[src/rtl/prog_loader.sv]
// Program loader and run controller. Streams a header/payload word protocol into
// the core's instruction memory, data memory and register file. It then releases
// the core for a programmable cycle budget and reports when that budget is spent.
module prog_loader #(
  parameter int unsigned XLEN       = 64,
  parameter int unsigned IMEM_WORDS = 256,
  parameter int unsigned DMEM_WORDS = 256,
  localparam int unsigned DAW       = (DMEM_WORDS > 1) ? $clog2(DMEM_WORDS) : 1
) (
  input  logic            clk,
  input  logic            reset,
  input  logic [31:0]     in_data,
  input  logic            in_valid,
  output logic            in_ready,
  output logic            imem_we,
  output logic [31:0]     imem_addr,
  output logic [31:0]     imem_wdata,
  output logic            dmem_we,
  output logic [DAW-1:0]  dmem_addr,
  output logic [XLEN-1:0] dmem_wdata,
  output logic            rf_we,
  output logic [4:0]      rf_addr,
  output logic [XLEN-1:0] rf_wdata,
  output logic            core_run,
  output logic            done,
  output logic            err,
  output logic [31:0]     cycle_count
);

  typedef enum logic [2:0] {StIdle, StLoadLo, StLoadHi, StRun, StDone, StErr} state_e;

  localparam logic [1:0] TgtImem  = 2'b00;
  localparam logic [1:0] TgtDmem  = 2'b01;
  localparam logic [1:0] TgtRf    = 2'b10;
  localparam logic [1:0] TgtStart = 2'b11;

  state_e          state_q, state_d;
  logic            ready_en_q;
  logic [1:0]      tgt_q, tgt_d;
  logic [15:0]     idx_q, idx_d;
  logic [13:0]     rem_q, rem_d;
  logic [31:0]     lo_q, lo_d;
  logic [29:0]     budget_q, budget_d;
  logic [31:0]     cycle_q, cycle_d;

  logic            imem_we_d, dmem_we_d, rf_we_d;
  logic [31:0]     imem_addr_d, imem_wdata_d;
  logic [DAW-1:0]  dmem_addr_d;
  logic [XLEN-1:0] dmem_wdata_d, rf_wdata_d;
  logic [4:0]      rf_addr_d;

  logic            xfer;
  logic [16:0]     hdr_end;
  logic [16:0]     hdr_limit;
  logic            wr_x;
  logic [XLEN-1:0] wdata_x;

  // Handshake and status decode straight from the state register.
  always_comb begin
    in_ready = ready_en_q &&
               (state_q == StIdle || state_q == StLoadLo ||
                state_q == StLoadHi || state_q == StDone);
    core_run = (state_q == StRun);
    done     = (state_q == StDone);
    err      = (state_q == StErr);
  end

  assign xfer        = in_valid && in_ready;
  assign cycle_count = cycle_q;

  // Range check of a load header: one past the last index must not exceed the depth.
  always_comb begin
    hdr_end = {1'b0, in_data[15:0]} + {3'b000, in_data[29:16]};
    unique case (in_data[31:30])
      TgtImem: hdr_limit = 17'(IMEM_WORDS);
      TgtDmem: hdr_limit = 17'(DMEM_WORDS);
      default: hdr_limit = 17'd32;
    endcase
  end

  // Next-state, write-port and run-counter logic.
  always_comb begin
    state_d      = state_q;
    tgt_d        = tgt_q;
    idx_d        = idx_q;
    rem_d        = rem_q;
    lo_d         = lo_q;
    budget_d     = budget_q;
    cycle_d      = cycle_q;
    imem_we_d    = 1'b0;
    imem_addr_d  = imem_addr;
    imem_wdata_d = imem_wdata;
    dmem_we_d    = 1'b0;
    dmem_addr_d  = dmem_addr;
    dmem_wdata_d = dmem_wdata;
    rf_we_d      = 1'b0;
    rf_addr_d    = rf_addr;
    rf_wdata_d   = rf_wdata;
    wr_x         = 1'b0;
    wdata_x      = '0;

    unique case (state_q)
      StIdle, StDone: begin
        if (xfer) begin
          if (in_data[31:30] == TgtStart) begin
            budget_d = in_data[29:0];
            cycle_d  = '0;
            state_d  = StRun;
          end else if (in_data[29:16] == 14'd0) begin
            state_d = StIdle;
          end else if (hdr_end > hdr_limit) begin
            state_d = StErr;
          end else begin
            tgt_d   = in_data[31:30];
            idx_d   = in_data[15:0];
            rem_d   = in_data[29:16];
            state_d = StLoadLo;
          end
        end
      end
      StLoadLo: begin
        if (xfer) begin
          if (tgt_q == TgtImem) begin
            imem_we_d    = 1'b1;
            imem_addr_d  = 32'({idx_q, 2'b00});
            imem_wdata_d = in_data;
            idx_d        = idx_q + 16'd1;
            rem_d        = rem_q - 14'd1;
            state_d      = (rem_q == 14'd1) ? StIdle : StLoadLo;
          end else if (XLEN == 32) begin
            wr_x    = 1'b1;
            wdata_x = XLEN'(in_data);
          end else begin
            lo_d    = in_data;
            state_d = StLoadHi;
          end
        end
      end
      StLoadHi: begin
        if (xfer) begin
          wr_x    = 1'b1;
          wdata_x = XLEN'({in_data, lo_q});
        end
      end
      StRun: begin
        cycle_d = cycle_q + 32'd1;
        if (budget_q != 30'd0 && cycle_q == {2'b00, budget_q} - 32'd1) begin
          state_d = StDone;
        end
      end
      StErr: begin
        state_d = StErr;
      end
      default: state_d = StIdle;
    endcase

    // Completion of a full XLEN entry for DMEM or the register file.
    if (wr_x) begin
      if (tgt_q == TgtDmem) begin
        dmem_we_d    = 1'b1;
        dmem_addr_d  = idx_q[DAW-1:0];
        dmem_wdata_d = wdata_x;
      end else begin
        // x0 is hardwired; the entry is consumed but never written.
        rf_we_d    = (idx_q[4:0] != 5'd0);
        rf_addr_d  = idx_q[4:0];
        rf_wdata_d = wdata_x;
      end
      idx_d   = idx_q + 16'd1;
      rem_d   = rem_q - 14'd1;
      state_d = (rem_q == 14'd1) ? StIdle : StLoadLo;
    end
  end

  // State and registered write ports; in_ready is held off until the first edge out of reset.
  always_ff @(posedge clk or negedge reset) begin
    if (!reset) begin
      state_q    <= StIdle;
      ready_en_q <= 1'b0;
      tgt_q      <= '0;
      idx_q      <= '0;
      rem_q      <= '0;
      lo_q       <= '0;
      budget_q   <= '0;
      cycle_q    <= '0;
      imem_we    <= 1'b0;
      imem_addr  <= '0;
      imem_wdata <= '0;
      dmem_we    <= 1'b0;
      dmem_addr  <= '0;
      dmem_wdata <= '0;
      rf_we      <= 1'b0;
      rf_addr    <= '0;
      rf_wdata   <= '0;
    end else begin
      state_q    <= state_d;
      ready_en_q <= 1'b1;
      tgt_q      <= tgt_d;
      idx_q      <= idx_d;
      rem_q      <= rem_d;
      lo_q       <= lo_d;
      budget_q   <= budget_d;
      cycle_q    <= cycle_d;
      imem_we    <= imem_we_d;
      imem_addr  <= imem_addr_d;
      imem_wdata <= imem_wdata_d;
      dmem_we    <= dmem_we_d;
      dmem_addr  <= dmem_addr_d;
      dmem_wdata <= dmem_wdata_d;
      rf_we      <= rf_we_d;
      rf_addr    <= rf_addr_d;
      rf_wdata   <= rf_wdata_d;
    end
  end

endmodule

[config.mk]
export PLATFORM = asap7
export DESIGN_NAME = prog_loader
export DESIGN_NICKNAME = d
export VERILOG_FILES = /design/src/rtl/prog_loader.sv
export SDC_FILE = /design/constraint.sdc
export NUM_CORES = 1
export LEC_CHECK = 0
export ABC_CLOCK_PERIOD_IN_PS = 360
export BUFFER_PORTS_ARGS = -buffer_cell BUFx2_ASAP7_75t_R
export CORE_MARGIN = 0.75
export CORE_UTILIZATION = 35
export CORNER = BC
export DETAILED_ROUTE_END_ITERATION = 6
export REMOVE_ABC_BUFFERS = 1
export SETUP_SLACK_MARGIN = 50.0
export SYNTH_ARGS = -nofsm -noshare
export SYNTH_HDL_FRONTEND = slang
export SYNTH_SLANG_ARGS = --single-unit
[constraint.sdc]
# times in ps, capacitances in fF
create_clock -name clk -period 360 [get_ports clk]
set_input_delay 72 -clock clk [delete_from_list [all_inputs] [get_ports clk]]
set_output_delay 72 -clock clk [all_outputs]
set_load 5 [all_outputs]
# Word level (Yosys, flattened, before mapping)
# Cells that the tools add are included.
# word_totals
inputBits	35
regBits	322
# classes
eq_ne	20
bitwise_logic	5
n_mux	41
n_addsub	5
reduce_logical	25
n_lt_le_gt_ge	1
# ops
op	n
$mux W64	2
$mux W16	7
$mux W14	7
$mux W32	2
$pmux W32 S2	1
$add A32 B1 Y32 const B	1
$eq A32 B32 Y1	1
$pmux W16 S2	1
$sub A30 B1 Y31 const B	1
$reduce_bool A30 Y1	1
$pmux W14 S2	1
$mux W3	7
$add A16 B14 Y17	1
$gt A17 B17 Y1	1
$add A16 B1 Y16 const B	1
$ne A3 B3 Y1 const B	5
$pmux W3 S5	1
$eq A14 B1 Y1 const B	1
$logic_not A14 Y1	1
$sub A14 B1 Y14 const B	1
$reduce_and A3 Y1	4
$mux W1	10
$mux W9	1
$reduce_and A7 Y1	1
21 further kinds	37

# Depth between registers and ports, before layout
# depth
depth_word	10
ltp_mapped	12
depth_no_buf	9

# Worst setup path before layout
# Ideal clock, no wire load.
# synth_path
kind	input to register
startpoint	input port in_data[8]
endpoint	register rem_q[10]
path_buffers	3
setup_time_ps	15.5
setup_slack_ps	11.0
arrival_time_ps	333.5
cell_stages	12
path_cell_list	BUFx3 -> XOR2x2 -> AND4x2 -> AO221x1 -> AO31x2 -> OA211x2 -> AND4x1 -> AND4x1 -> BUFx3 -> AOI21x1 -> BUFx4f -> OAI22x1
# synth_via
elab_chain_len	4
# synth_lines
item	line	text
from (decl)	12	input logic [31:0] in_data,
$add A16 B14 Y17	73	hdr_end = {1'b0, in_data[15:0]} + {3'b000, in_data[29:16]};
$gt A17 B17 Y1	111	end else if (hdr_end > hdr_limit) begin
$ne A3 B3 Y1 (no source line)	-	
$reduce_and A7 Y1 (no source line)	-	
to (signal assigned)	200	rem_q <= rem_d;
to (decl)	41	logic [13:0] rem_q, rem_d;
# No other way between the ends.
# A chain may end at the register's enable or synchronous reset.

# Final worst setup path
# layout_path
startpoint	register state_q[0]
endpoint	register rf_wdata[43]
# layout_via
elab_chain_len	9
word_cells_on_any_way	14
# layout_lines
item	line	text
from (decl)	37	state_e state_q, state_d;
from (signal assigned)	178	state_q <= StIdle;
from (signal assigned)	196	state_q <= state_d;
$eq A3 B1 Y1 / $logic_not A3 Y1 (equally long branches)	61	(state_q == StIdle || state_q == StLoadLo ||
$logic_or A1 B1 Y1 (2 in a row)	61	
$logic_or A1 B1 Y1	62	state_q == StLoadHi || state_q == StDone);
$logic_and A1 B1 Y1	60	in_ready = ready_en_q &&
$logic_and A1 B1 Y1	68	assign xfer = in_valid && in_ready;
$mux W1	140	if (xfer) begin
$mux W1	102	unique case (state_q)
$reduce_and A2 Y1 (no source line)	-	
to (signal assigned)	212	rf_wdata <= rf_wdata_d;
to (decl)	23	output logic [XLEN-1:0] rf_wdata,
# Parallel ways exist; a longest one is shown, timed or not.

==> impl_results.md <==
- CP Cell Sequence: BUFx3, MAJx2, AND3x1, AND3x1, OA21x2, BUFx6f, AND2x2, AO21x1
- Largest area contributor in the netlist: DFFASRHQNx1
- Global-route wire length before repair: 10.4 mm
- Max clock buf depth: 3
- Chip height: 28.5 um
- WP buf/inv: 2
- Total grt overflow: 0
- Crit path DAT: 354 ps
- Chip Width: 28.5 um
- Max Slew Vio Count: 0
- Critical path class: register to register
- Worst-path maximum fanout: 23
- Hpwl dp: 5.17 mm
- Total core area: 722 um2
- Sequential-to-total area share from yosys stat: 47.8%
- Average wire per standard cell: 2.57 um
- Row cnt: 99
- Initial Utilization: 35.4%
- Cts bufs inserted: 19
- Count of cell types in the netlist: 43
- Max-cap violations: 0
- CTS root buf: BUFx8
- Final Hold Viols: 0
- Mapped Area: 255 um2
- Syn Inst Count: 1845
- CP top delay family: simple AND/OR/NAND/NOR gates
- Flop pwr share: between 30% and 40%
- Synth area leaders: DFFASRHQNx1 48%, AO21x1 7.8%, NAND2x1 4.9%, INVx1 4.7%, AND2x2 4.5%
- List of most frequent post-synthesis cells: 322 x DFFASRHQNx1, 274 x INVx1, 227 x AO21x1
- Relative slew slack: 34.9%
- CTS tree: built
- Top-area cell type share of the netlist area: about 48%
- Cell with the largest stage delay on the worst path: OA21x2
- Final WL: 6.99 mm
- Vias per cell: just over 7
- Minimum clock period: 303 ps
- Layout cell share with drive strength beyond 1: roughly a third
- Crit share post-route: 84.2%
- # diodes: 0
- Worst Skew: ~7.5 ps
- Primary FF master, synth: DFFASRHQNx1
- Gpl congestion: 0.567
- I/O pin count: between 200 and 300
- Outcome: complete, no violations
- Hold WS: 8.02 ps
- Psw: about 2400 uW
- Total GRT Usage: 10.0%
- Synth-to-layout area growth: 20.6%
- LEAKAGE: 0.161 uW
- Count leader, synth: DFFASRHQNx1
- Drc violations: 0
- PwrDens: approximately 19000 nW/um2
- Clock slew at reported path FFs: 14 ps
- 1st-pass router iterations: 4
- RSZ-0062 raised after global routing: true
- Final Instance Area: approximately 310 um2
- Delay of the slowest critical-path stage: about 50 ps
- Clock Latency Late Sink: 70 ps
- Placement Cell Area: 298 um2
- Most frequent CP cell: AND3x1
- Number of global-route vias before repair: 17200
- Port Buf Inserts: 262
- Initial drt markers: 353
- # clock sinks: around 320
- Internal power: 3530 uW
- Required time worst endpoint: roughly 410 ps
- CP endpoint kind: register
- Switching Fraction: 40.0%
- Fill cells: between 3000 and 4000
- Final net count: ~2500
- Worst-margin pin slew: 208 ps
- #FFs+latches synth: 322
- Synth Area per Inst: 0.138 um2
- # setup viols final: 0
- Routed via count: between 15000 and 20000
- Ys async rst share: 100%
- Clock power frac: between 15 and 20%
- Min-delay worst type: input port to async pin
- Fmax: approximately 3300 MHz
- Pin count of the biggest net entering global routing: 92
- H-tree Lvls: 1
- Die Footprint: ~800 um2
- VDD IR max: ~0.0067 V
- Logic pwr share: 47.4%
- Detail Route Antenna Nets: 0
- Crit path launch type: register
- Syn. warnings: 1
## worst reg2reg max path, stage by stage (launching register included)
cell and delay [ps]:
DFFASRHQNx1 45, BUFx3 23, MAJx2 23, AND3x1 30, AND3x1 29, OA21x2 50
BUFx6f 53, AND2x2 19, AO21x1 11
## what timing repair did
action,4_1_cts,5_1_grt
pin swaps,4,5
gates resized for setup,3,9
setup buffers,4,18
hold buffers,0,0
endpoints found under the setup margin,6,53
## placed cells by master (no fill, tap or decap), types with 16 or more instances in the layout
master       instances
TIELOx1             16
DFFASRHQNx1        322
NAND2x1            143
OR2x2               27
XOR2x2              25
BUFx16f             16
TIEHIx1            323
AOI21x1             26
AND3x1              91
OA21x2             112
AO21x1             227
AND5x1              16
AND4x1              20
INVx1              272
XNOR2x2             29
NOR2x1              81
BUFx2              262
BUFx6f              24
AND2x2             132
OR4x1               16
BUFx3              117
OR3x1               31
OAI22x1             26
## worst paths after layout
kind	start	endpoint	slack [ps]	depth (start not counted)
max in group asynchronous	reset	dmem_wdata[31]$_DFFE_PN0P_	235	2
worst max register to register	state_q[0]$_DFFE_PN0P_	rf_wdata[43]$_DFFE_PN0P_	57	8
worst min-delay path	reset	imem_we$_DFF_PN0_	8	1
worst max-delay path	state_q[0]$_DFFE_PN0P_	rf_wdata[43]$_DFFE_PN0P_	57	8
min in group clk	in_data[1]	lo_q[1]$_DFFE_PN0P_	27	2
worst min register to register	lo_q[22]$_DFFE_PN0P_	rf_wdata[22]$_DFFE_PN0P_	46	2
## cell families (layout without fill, tap and decap cells)
| kind of cell | Yosys count | after routing | share of synthesized area (%) |
|---|---|---|---|
| other cells | 2 | 339 | 0.0342 |
| simple gates | 586 | 586 | 20.9 |
| xor+xnor | 55 | 55 | 3.46 |
| flops | 322 | 322 | 47.8 |
| fa+ha+maj | 9 | 9 | 0.462 |
| buf+inv | 417 | 710 | 8.90 |
| compound gates | 454 | 454 | 18.5 |
## registers in the layout, summed over array words and instances, names as in the netlist, 5 cells and up
name         flops
rf_addr          5
lo_q            32
imem_wdata      32
rf_wdata        64
cycle_count     32
budget_q        30
idx_q           16
imem_addr       16
dmem_addr        8
dmem_wdata      64
rem_q           14
## power by group through the flow
stage	Combinational, uW	Sequential (uW)	Clock, uW
final	2790	2020	1080
after floorplan	2010	2060	0
after detailed placement	2720	2050	0
after global placement	2710	2050	0
after CTS	2740	2020	1090
after global routing	2890	2040	1120
## layout make-up
cell class                      count  area, um2  area share, %
Sequential cell                   322        122           39.6
Tap cell                          248       7.23           2.35
Inverter                          274       12.0           3.91
Tie cell                          339       14.8           4.81
Clock buffer                       28       7.30           2.37
Timing Repair Buffer              403       33.0           10.7
Multi-Input combinational cell   1104        111           36.1
Clock inverter                      5      0.481          0.156
## layer usage
| metal | global-route usage (%) | wire length [um] |
|---|---|---|
| M2 | 24.7 | 2740 |
| M3 | 20.3 | 3370 |
| M4 | 2.30 | 678 |
| M5 | 1.77 | 200 |
| M6 | 0 | 0 |
| M7 | 0 | 0 |
## through the flow
stage | std cells | total power [uW] | utilization, % | setup TNS [ps] | setup slack (ps)
6_report | 2723 | 5880 | 42.7 | 0 | 56.9
5_1_grt | 2723 | 6050 | 42.7 | 0 | 45.9
4_1_cts | 2705 | 5840 | 42.4 | 0 | 50.3
3_5_place_dp | 2668 | 4770 | 41.2 | 0 | 5.46
3_3_place_gp | 2668 | 4750 | 41.2 | 0 | 7.80
2_1_floorplan | 2039 | 4080 | - | -20425 | -210
(Power assumes the default switching activity.)
